[config.mk]
export PLATFORM = asap7
export DESIGN_NAME = router_fifo
export DESIGN_NICKNAME = d
export VERILOG_FILES = /design/src/rtl/router_pkg.sv /design/src/rtl/router_fifo_mem.sv /design/src/rtl/router_fifo.sv
export SDC_FILE = /design/constraint.sdc
export NUM_CORES = 1
export LEC_CHECK = 0
export ABC_AREA = 1
export BUFFER_PORTS_ARGS = -buffer_cell BUFx3_ASAP7_75t_R
export CAP_MARGIN = 20
export CORE_AREA = 1 1 19 19.2
export CORNER = TC
export CTS_BUF_LIST = BUFx8_ASAP7_75t_R
export DETAILED_ROUTE_END_ITERATION = 10
export DIE_AREA = 0 0 20 20.2
export PLACE_DENSITY = 0.57
export SLEW_MARGIN = 20
export SYNTH_ARGS = -nofsm -noshare
export SYNTH_HDL_FRONTEND = slang
export SYNTH_SLANG_ARGS = --single-unit
[constraint.sdc]
# times in ps, capacitances in fF
create_clock -name clock -period 680 [get_ports clock]
set_clock_uncertainty 20 [all_clocks]
set_input_delay 136 -clock clock [delete_from_list [all_inputs] [get_ports clock]]
set_output_delay 136 -clock clock [all_outputs]
set_load 1 [all_outputs]
[src/rtl/router_pkg.sv]
// Shared constants and the stored FIFO word layout for the router output buffers.
// Header byte layout: [HDR_ADDR_MSB:HDR_ADDR_LSB] destination, [HDR_LEN_MSB:HDR_LEN_LSB] payload length.
// No ports; imported by router_fifo and router_fifo_mem users.
package router_pkg;

  localparam int DATA_W       = 8;
  localparam int FIFO_DEPTH   = 16;

  localparam int HDR_ADDR_LSB = 0;
  localparam int HDR_ADDR_MSB = 1;
  localparam int HDR_LEN_LSB  = 2;
  localparam int HDR_LEN_MSB  = 7;

  // Holds payload length + 1 (parity byte): up to 64, so one bit wider than the length field.
  localparam int PKT_CNT_W    = HDR_LEN_MSB - HDR_LEN_LSB + 2;

  // tag = 1 marks the header byte of a packet.
  typedef struct packed {
    logic              tag;
    logic [DATA_W-1:0] data;
  } fifo_word_t;

endpackage

[src/rtl/router_fifo_mem.sv]
// Storage array for router_fifo: DEPTH x WIDTH, one write port, one synchronous read port.
// Latency: read word appears on rd_word one edge after rd_en; rd_word holds when rd_en is low.
// Ports: clock, reset (async, clears rd_word only), clear (sync rd_word clear), wr_en/wr_addr/wr_word,
//        rd_en/rd_addr/rd_word. The array itself is never reset.
module router_fifo_mem #(
  parameter int DEPTH = 16,
  parameter int WIDTH = 9
) (
  input  logic                     clock,
  input  logic                     reset,
  input  logic                     clear,
  input  logic                     wr_en,
  input  logic [$clog2(DEPTH)-1:0] wr_addr,
  input  logic [WIDTH-1:0]         wr_word,
  input  logic                     rd_en,
  input  logic [$clog2(DEPTH)-1:0] rd_addr,
  output logic [WIDTH-1:0]         rd_word
);

  logic [WIDTH-1:0] mem [DEPTH];

  always_ff @(posedge clock) begin
    if (wr_en) begin
      mem[wr_addr] <= wr_word;
    end
  end

  // Read register doubles as the FIFO's data_out register, so it is resettable.
  always_ff @(posedge clock or posedge reset) begin
    if (reset) begin
      rd_word <= '0;
    end else if (clear) begin
      rd_word <= '0;
    end else if (rd_en) begin
      rd_word <= mem[rd_addr];
    end
  end

endmodule

[src/rtl/router_fifo.sv]
// Per-destination packet buffer: stores bytes from router_reg with a header tag, drains to the client.
// Latency: data_out/data_out_vld one edge after an accepted read; pkt_active reflects that byte one edge later.
// Backpressure: full blocks writes (byte dropped, router_reg holds it); empty ignores reads.
// Ports: clock, reset (async high), soft_reset (sync flush), write_enb, lfd_state, data_in,
//        read_enb, data_out, data_out_vld, full, empty, pkt_active.
// Build option ROUTER_FIFO_OVF_EN adds a sticky 'overflow' output (write attempted while full).
module router_fifo
  import router_pkg::*;
#(
  parameter int DEPTH = FIFO_DEPTH
) (
  input  logic              clock,
  input  logic              reset,
  input  logic              soft_reset,
  input  logic              write_enb,
  input  logic              lfd_state,
  input  logic [DATA_W-1:0] data_in,
  input  logic              read_enb,
  output logic [DATA_W-1:0] data_out,
  output logic              data_out_vld,
  output logic              full,
  output logic              empty,
  output logic              pkt_active
`ifdef ROUTER_FIFO_OVF_EN
  ,
  output logic              overflow
`endif
);

  localparam int AW = $clog2(DEPTH);
  localparam int CW = AW + 1;

  logic [AW-1:0]        wr_ptr;
  logic [AW-1:0]        rd_ptr;
  logic [CW-1:0]        occ;
  logic                 lfd_q;
  logic [PKT_CNT_W-1:0] pkt_cnt;
  logic                 wr_ok;
  logic                 rd_ok;
  fifo_word_t           wr_word;
  fifo_word_t           rd_word;

  assign full  = (occ == CW'(DEPTH));
  assign empty = (occ == '0);

  // A flush cycle swallows any concurrent read or write.
  assign wr_ok = write_enb && !full  && !soft_reset;
  assign rd_ok = read_enb  && !empty && !soft_reset;

  // Header tag comes from lfd_state one cycle earlier, matching router_reg's dout delay.
  assign wr_word = '{tag: lfd_q, data: data_in};

  router_fifo_mem #(
    .DEPTH (DEPTH),
    .WIDTH ($bits(fifo_word_t))
  ) u_mem (
    .clock   (clock),
    .reset   (reset),
    .clear   (soft_reset),
    .wr_en   (wr_ok),
    .wr_addr (wr_ptr),
    .wr_word (wr_word),
    .rd_en   (rd_ok),
    .rd_addr (rd_ptr),
    .rd_word (rd_word)
  );

  assign data_out   = rd_word.data;
  assign pkt_active = (pkt_cnt != '0);

  // Pointers wrap naturally because DEPTH is a power of two.
  always_ff @(posedge clock or posedge reset) begin
    if (reset) begin
      wr_ptr       <= '0;
      rd_ptr       <= '0;
      occ          <= '0;
      lfd_q        <= 1'b0;
      data_out_vld <= 1'b0;
    end else if (soft_reset) begin
      wr_ptr       <= '0;
      rd_ptr       <= '0;
      occ          <= '0;
      lfd_q        <= 1'b0;
      data_out_vld <= 1'b0;
    end else begin
      lfd_q        <= lfd_state;
      data_out_vld <= rd_ok;
      if (wr_ok) begin
        wr_ptr <= wr_ptr + AW'(1);
      end
      if (rd_ok) begin
        rd_ptr <= rd_ptr + AW'(1);
      end
      case ({wr_ok, rd_ok})
        2'b10:   occ <= occ + CW'(1);
        2'b01:   occ <= occ - CW'(1);
        default: occ <= occ;
      endcase
    end
  end

  // Packet tracking works off the registered read word, so it acts on the
  // cycle where data_out_vld marks a fresh byte. A header always reloads,
  // which also covers a truncated previous packet.
  always_ff @(posedge clock or posedge reset) begin
    if (reset) begin
      pkt_cnt <= '0;
    end else if (soft_reset) begin
      pkt_cnt <= '0;
    end else if (data_out_vld) begin
      if (rd_word.tag) begin
        pkt_cnt <= PKT_CNT_W'(rd_word.data[HDR_LEN_MSB:HDR_LEN_LSB]) + PKT_CNT_W'(1);
      end else if (pkt_cnt != '0) begin
        pkt_cnt <= pkt_cnt - PKT_CNT_W'(1);
      end
    end
  end

`ifdef ROUTER_FIFO_OVF_EN
  always_ff @(posedge clock or posedge reset) begin
    if (reset) begin
      overflow <= 1'b0;
    end else if (soft_reset) begin
      overflow <= 1'b0;
    end else if (write_enb && full) begin
      overflow <= 1'b1;
    end
  end
`endif

endmodule

==> results of run 1 <==
## routing by layer
metal	routed length (um)	global-route usage [%]	vias to the layer above
M7	0	0	-
M6	0	0	0
M5	26	1.47	0
M4	129	1.76	34
M3	1210	15.1	279
M2	1180	19.6	4568
M1	-	-	3134
## how the worst min path moves through the flow
| stage | startpoint | to | slack, ps | cells past startpoint |
|---|---|---|---|---|
| 3_5_place_dp | u_mem.mem[12][5] | u_mem.mem[12][5] | 45 | 2 |
| 3_3_place_gp | u_mem.mem[8][2] | u_mem.mem[8][2] | 45 | 2 |
| 6_report | u_mem.mem[8][3] | u_mem.mem[8][3] | 45 | 2 |
| 5_1_grt | u_mem.mem[13][7] | u_mem.mem[13][7] | 46 | 2 |
| 4_1_cts | u_mem.mem[12][5] | u_mem.mem[12][5] | 45 | 2 |
| 2_1_floorplan | occ[1] | occ[1] | 43 | 1 |
## kinds of logic (layout without fill, tap and decap cells)
| kind of cell | after synthesis | count (layout) | share of synthesized area [%] |
|---|---|---|---|
| compound gates | 337 | 337 | 28.8 |
| buf+inv | 155 | 154 | 7.52 |
| other cells | 1 | 31 | 0.0344 |
| simple gates | 276 | 276 | 20.6 |
| fa+ha+maj | 2 | 2 | 0.321 |
| flops | 175 | 175 | 42.3 |
| xor+xnor | 3 | 3 | 0.378 |
## worst reg2reg max path: stages, from the launching register on
cell,delay [ps]
DFFASRHQNx1,143
NOR2x1,43
BUFx3,46
INVx1,97
OA22x2,60
AOI21x1,11
AOI211x1,29
OAI21x1,16
## sequential cells by signal, summed over array words and instances, names as in the netlist
| register | count |
|---|---|
| rd_ptr | 4 |
| data_out_vld | 1 |
| wr_ptr | 4 |
| occ | 5 |
| u_mem.rd_word | 9 |
| pkt_cnt | 7 |
| u_mem.mem | 144 |
| lfd_q | 1 |
## power by group through the flow
stage                     Combinational, uW  Clock (uW)  Sequential (uW)
after floorplan                         307           0              411
after global placement                  342           0              427
after detailed placement                342           0              426
after CTS                               343         236              415
after global routing                    359         245              418
final                                   340         232              415
## area by class of cell
type                       instances  area [sq um]
fill                            1649           189
multi-input combinational        618          63.8
sequential                       175          53.7
inverter                          90          4.02
tap                              134          3.91
clock buffer                      18          3.15
timing repair buffer              32          2.80
clock inverter                    14          2.70
tie                               31          1.36
## stage by stage
| stage | util [%] | hold WS (ps) | total power [uW] | cell area [sq um] |
|---|---|---|---|---|
| 2_1_floorplan | - | 42.6 | 717 | 128 |
| 3_3_place_gp | 40.0 | 44.6 | 769 | 130 |
| 3_5_place_dp | 40.0 | 44.5 | 768 | 130 |
| 4_1_cts | 41.8 | 45.0 | 994 | 135 |
| 5_1_grt | 41.8 | 45.6 | 1020 | 135 |
| 6_report | 41.8 | 44.9 | 987 | 135 |
## layout by cell type, fill, tap and decap left out, types with 3 or more instances in the layout
cell | Yosys | routed
NAND2x2 | 18 | 18
CKINVDCx5p33 | 0 | 3
INVx4 | 1 | 4
NOR3x1 | 3 | 3
BUFx3 | 9 | 32
AND2x2 | 9 | 9
NAND3x1 | 6 | 6
AO21x1 | 116 | 116
AOI211x1 | 4 | 4
INVx1 | 86 | 87
AND3x1 | 4 | 4
NAND2x1 | 145 | 145
AOI22x1 | 9 | 9
AOI221x1 | 18 | 18
INVx2 | 3 | 3
OAI21x1 | 35 | 35
DFFHQNx1 | 144 | 144
AOI21x1 | 31 | 31
NOR2x1 | 66 | 66
DFFASRHQNx1 | 31 | 31
TIEHIx1 | 1 | 31
BUFx8 | 0 | 18
OA21x2 | 113 | 113
OR3x1 | 20 | 20
OA22x2 | 8 | 8
==> impl_metrics.toml, run 1 <==
[outcome]
outcome = "finished, final reports clean"

[setup_path]
cpLargestDelayFamily = "buffers and inverters"
slowest_stage = "FAx1"
cp.depth = 12
critPathCapture = "occ[3]"
cp_max_fo = 17
crit_path_end_kind = "flop"
path_buf_inv = 4
r2r_slack_ps = 208
r2r-start = "rd_ptr[0]"
crit_arrival_ps = 512
cpPeakStageDelay_ps = 50
reg2reg_to = "u_mem.rd_word[7]"
cpMostUsedCell = "FAx1"
startpoint_type = "primary input"
critical_path.startpoint = "soft_reset"
worstPathCellList = "BUFx3 -> INVx4 -> AND2x4 -> INVx2 -> AOI21x1 -> NOR2x1 -> FAx1 -> INVx1 -> FAx1 -> XNOR2x2 -> XOR2x2 -> OAI22x1"
worstRegToRegCells = 7
critical_path_class = "in2reg"
worst-endpoint-required_ps = 703

[yosys]
syn_area_sq_um = 127
yosysTopAreaCell = "DFFHQNx1"
synth_ff_type = "DFFHQNx1"
ys_async_sr_fraction_pct = 17.7
synth_most_common_cell = "NAND2x1"
synthTopCellsByCount = "NAND2x1, DFFHQNx1, AO21x1"
syn_inst = 949
synth_area_leaders = "DFFHQNx1, NAND2x1, DFFASRHQNx1, OA21x2, AO21x1"
synth_top_area_share_pct = 33.0
synth_seq_area_share_pct = 42.3
synth.avg_cell_area_sq_um = 0.134
ys_ff_latch = 175
yosys_warnings = 1
ys_types = 35

[power_and_ir_drop]
pwr-share-seq_pct = 42.0
clock_power_share_pct = 23.5
p_leak_uw = 0.119
swShare_pct = 36.8
powerDensity_nw_per_um2 = 7290
p_switching_uw = 363
intPower_uw = 624
vdd_drop_max_mv = 1.56
combPwrFrac_pct = 34.5

[floorplanning]
num_io_pins = 26
dieHeight_um = 20.2
core_sq_um = 324
die-area_sq_um = 404
fp.dieW_um = 20
start_util_pct = 39.2
core.rowCount = 67

[min_path]
hold_class = "reg2reg"

[final_layout]
num-nets-final = 981
drive_above_1_share_pct = 22.7
area_delta_synth_final_pct = 6.55
fin_cells = 1112
num_antenna_cells = 0

[timing]
worstMarginPinSlew_ps = 224
fin_crit_sh_pct = 71.8
worst_slack_ps = 192
rsz0062_at_grt = "false"
max_freq_ghz = 2.05
setup_viol = 0
maxSlewViolCount = 0
relSlewSlack_pct = 30.1
hold_viol_final = 0
post-route-min-period_ps = 488
setup_tns_ps = 0

[placed_design]
gp_congestion = 0.545
pre_cts_ws_ps = 125
dp.cells = 1080
port_buffers = 25
dpl.hpwl_um = 1620

[routing]
via_count = 8015
ant_nets = 0
remaining_drc_errors = 0
drt_first_pass_iters = 4
initialDrtViolationCount = 193
routedWlPerCell_um = 2.29
avgViaCountPerCell = 7.21
wirelength_um = 2550

[clock_network]
cts_sinks = 175
postCtsSetupBuffers = 0
cts_buffers = 17
postCtsHoldBufs = 0
cts_buffer_depth = 2
postCtsResizedCells = 0
clk_latency_ps = 68
cts_max_level = 4
cts_tree = "built"
clk_pin_slew_ps = 19
cts-root-buf = "BUFx8"

[grt]
grt_max_degree = 39
grt_pass1_wl_um = 3900
grt_overflow_total = 0
grt_usage_pct = 7.78
grt_pass1_vias = 7137

[run]
drv_cap = 0
(Power assumes the default switching activity.)
==> inputs of run 2 (changes only) <==
--- a/config.mk
+++ b/config.mk
@@ -13,7 +13,7 @@
 export CTS_BUF_LIST = BUFx8_ASAP7_75t_R
 export DETAILED_ROUTE_END_ITERATION = 10
 export DIE_AREA = 0 0 20 20.2
-export PLACE_DENSITY = 0.57
+export PLACE_DENSITY = 0.59
 export SLEW_MARGIN = 20
 export SYNTH_ARGS = -nofsm -noshare
 export SYNTH_HDL_FRONTEND = slang
==> constraint.sdc (replaced) <==
# times in ps, capacitances in fF
create_clock -name clock -period 420 [get_ports clock]
set_clock_uncertainty 20 [all_clocks]
set_input_delay 84 -clock clock [delete_from_list [all_inputs] [get_ports clock]]
set_output_delay 84 -clock clock [all_outputs]
set_load 1 [all_outputs]
==> impl_metrics.toml, run 2 (synthesis results as in run 1) <==
[final_layout]
num-nets-final = 993
drive_above_1_share_pct = 23.8
final_cell_mix = "NAND2x1, DFFHQNx1, AO21x1"
largestRegisters = "u_mem.mem x144, u_mem.rd_word x9, pkt_cnt x7"
top_register = "u_mem.mem"
num_antenna_cells = 0
area_delta_synth_final_pct = 7.35
fillers = 1643
largest_register_ffs = 144
final_common_cell = "NAND2x1"

[floorplanning]
core_sq_um = 324
num_io_pins = 26
fp.dieW_um = 20
core.rowCount = 67
die-area_sq_um = 404
start_util_pct = 39.2
dieHeight_um = 20.2

[setup_path]
r2r_slack_ps = 34
reg2reg_to = "occ[3]"
crit_arrival_ps = 416
worstRegToRegCells = 10
cp_max_fo = 4
critical_path_class = "reg2reg"
crit_path_end_kind = "flop"
startpoint_type = "flop"
worst-endpoint-required_ps = 449
r2r-start = "occ[1]"
critical_path.startpoint = "occ[1]"

[routing]
initialDrtViolationCount = 147
routedWlPerCell_um = 2.23
ant_nets = 0
avgViaCountPerCell = 7.20
drt_first_pass_iters = 3
wirelength_um = 2510
remaining_drc_errors = 0
via_count = 8089

[clock_network]
clk_latency_ps = 66
postCtsResizedCells = 0
cts-root-buf = "BUFx8"
cts_max_level = 4
postCtsSetupBuffers = 0
clk_pin_slew_ps = 22
postCtsHoldBufs = 0
cts_tree = "built"
cts_buffers = 17
cts_buffer_depth = 2
cts_sinks = 175

[timing]
post-route-min-period_ps = 386
max_freq_ghz = 2.59
relSlewSlack_pct = 50.4
worstMarginPinSlew_ps = 159
rsz0062_at_grt = "false"
fin_crit_sh_pct = 92.0
setup_viol = 0
maxSlewViolCount = 0
setup_tns_ps = 0
hold_viol_final = 0
hold_ws_ps = 14.4

[grt]
grt_usage_pct = 7.69
grt_max_degree = 39
grt_overflow_total = 0
grt_pass1_vias = 7117
grt_pass1_wl_um = 3920

[min_path]
min_from = "lfd_state"
min_path_cells = 2
hold-path-endpoint = "lfd_q"
hold_class = "in2reg"

[placed_design]
gp_congestion = 0.559
dpl.hpwl_um = 1680
port_buffers = 25

[outcome]
outcome = "finished, final reports clean"

[power_and_ir_drop]
vdd_drop_max_mv = 2.90
powerDensity_nw_per_um2 = 11800
p_leak_uw = 0.121

[run]
drv_cap = 0
==> run 2: where the power goes <==
group	switching [uW]	leakage (uW)	total, uW	internal, uW
Combinational	319	0.0794	576	257
Sequential	62.9	0.0359	656	593
Clock	206	0.00616	373	167
==> run 2: how the worst max path moves through the flow <==
stage                            end  slack [ps]  depth (start not counted)
detailed placement  u_mem.mem[10][4]          24                         10
floorplan                     occ[3]         0.2                         12
global placement    u_mem.mem[10][3]          27                         10
CTS                           occ[3]          33                         10
global route                  occ[3]          17                         10
finish                        occ[3]          34                         10
==> run 2: stage by stage <==
step | instance area, sq um | total power [uW] | worst slack (ps) | utilization, % | instances
6_report | 136 | 1610 | 33.8 | 42.1 | 1124
5_1_grt | 136 | 1660 | 16.9 | 42.1 | 1124
4_1_cts | 136 | 1620 | 33.1 | 42.1 | 1124
3_5_place_dp | 131 | 1250 | 24.2 | 40.3 | 1092
3_3_place_gp | 131 | 1250 | 26.7 | 40.3 | 1092
2_1_floorplan | 128 | 1160 | 0.195 | - | 979
==> run 2: area by class of cell <==
class | instances | area (sq um) | share of cell area, %
Multi-Input combinational cell | 618 | 63.8 | 46.8
Sequential cell | 175 | 53.7 | 39.4
Tie cell | 31 | 1.36 | 0.994
Timing Repair Buffer | 44 | 3.97 | 2.91
Tap cell | 134 | 3.91 | 2.86
Inverter | 90 | 4.02 | 2.95
Clock inverter | 14 | 2.49 | 1.83
Clock buffer | 18 | 3.15 | 2.31
==> run 2: metal layers <==
| metal | vias to the layer above | global-route usage, % | share of wire [%] | routed length, um |
|---|---|---|---|---|
| M3 | 278 | 14.5 | 47 | 1180 |
| M1 | 3158 | - | - | - |
| M6 | 0 | 0 | 0 | 0 |
| M7 | - | 0 | 0 | 0 |
| M2 | 4633 | 19.9 | 46 | 1160 |
| M4 | 20 | 1.89 | 5.9 | 148 |
| M5 | 0 | 1.15 | 0.92 | 23 |
==> run 2: critical path: stages (launching register included) <==
cell and delay [ps]:
DFFASRHQNx1 74, AND2x2 30, NAND2x1 19, OAI21x1 36, NOR2x2 23, FAx1 37
INVx1 22, FAx1 27, XNOR2x2 41, XOR2x2 27, OAI22x1 12
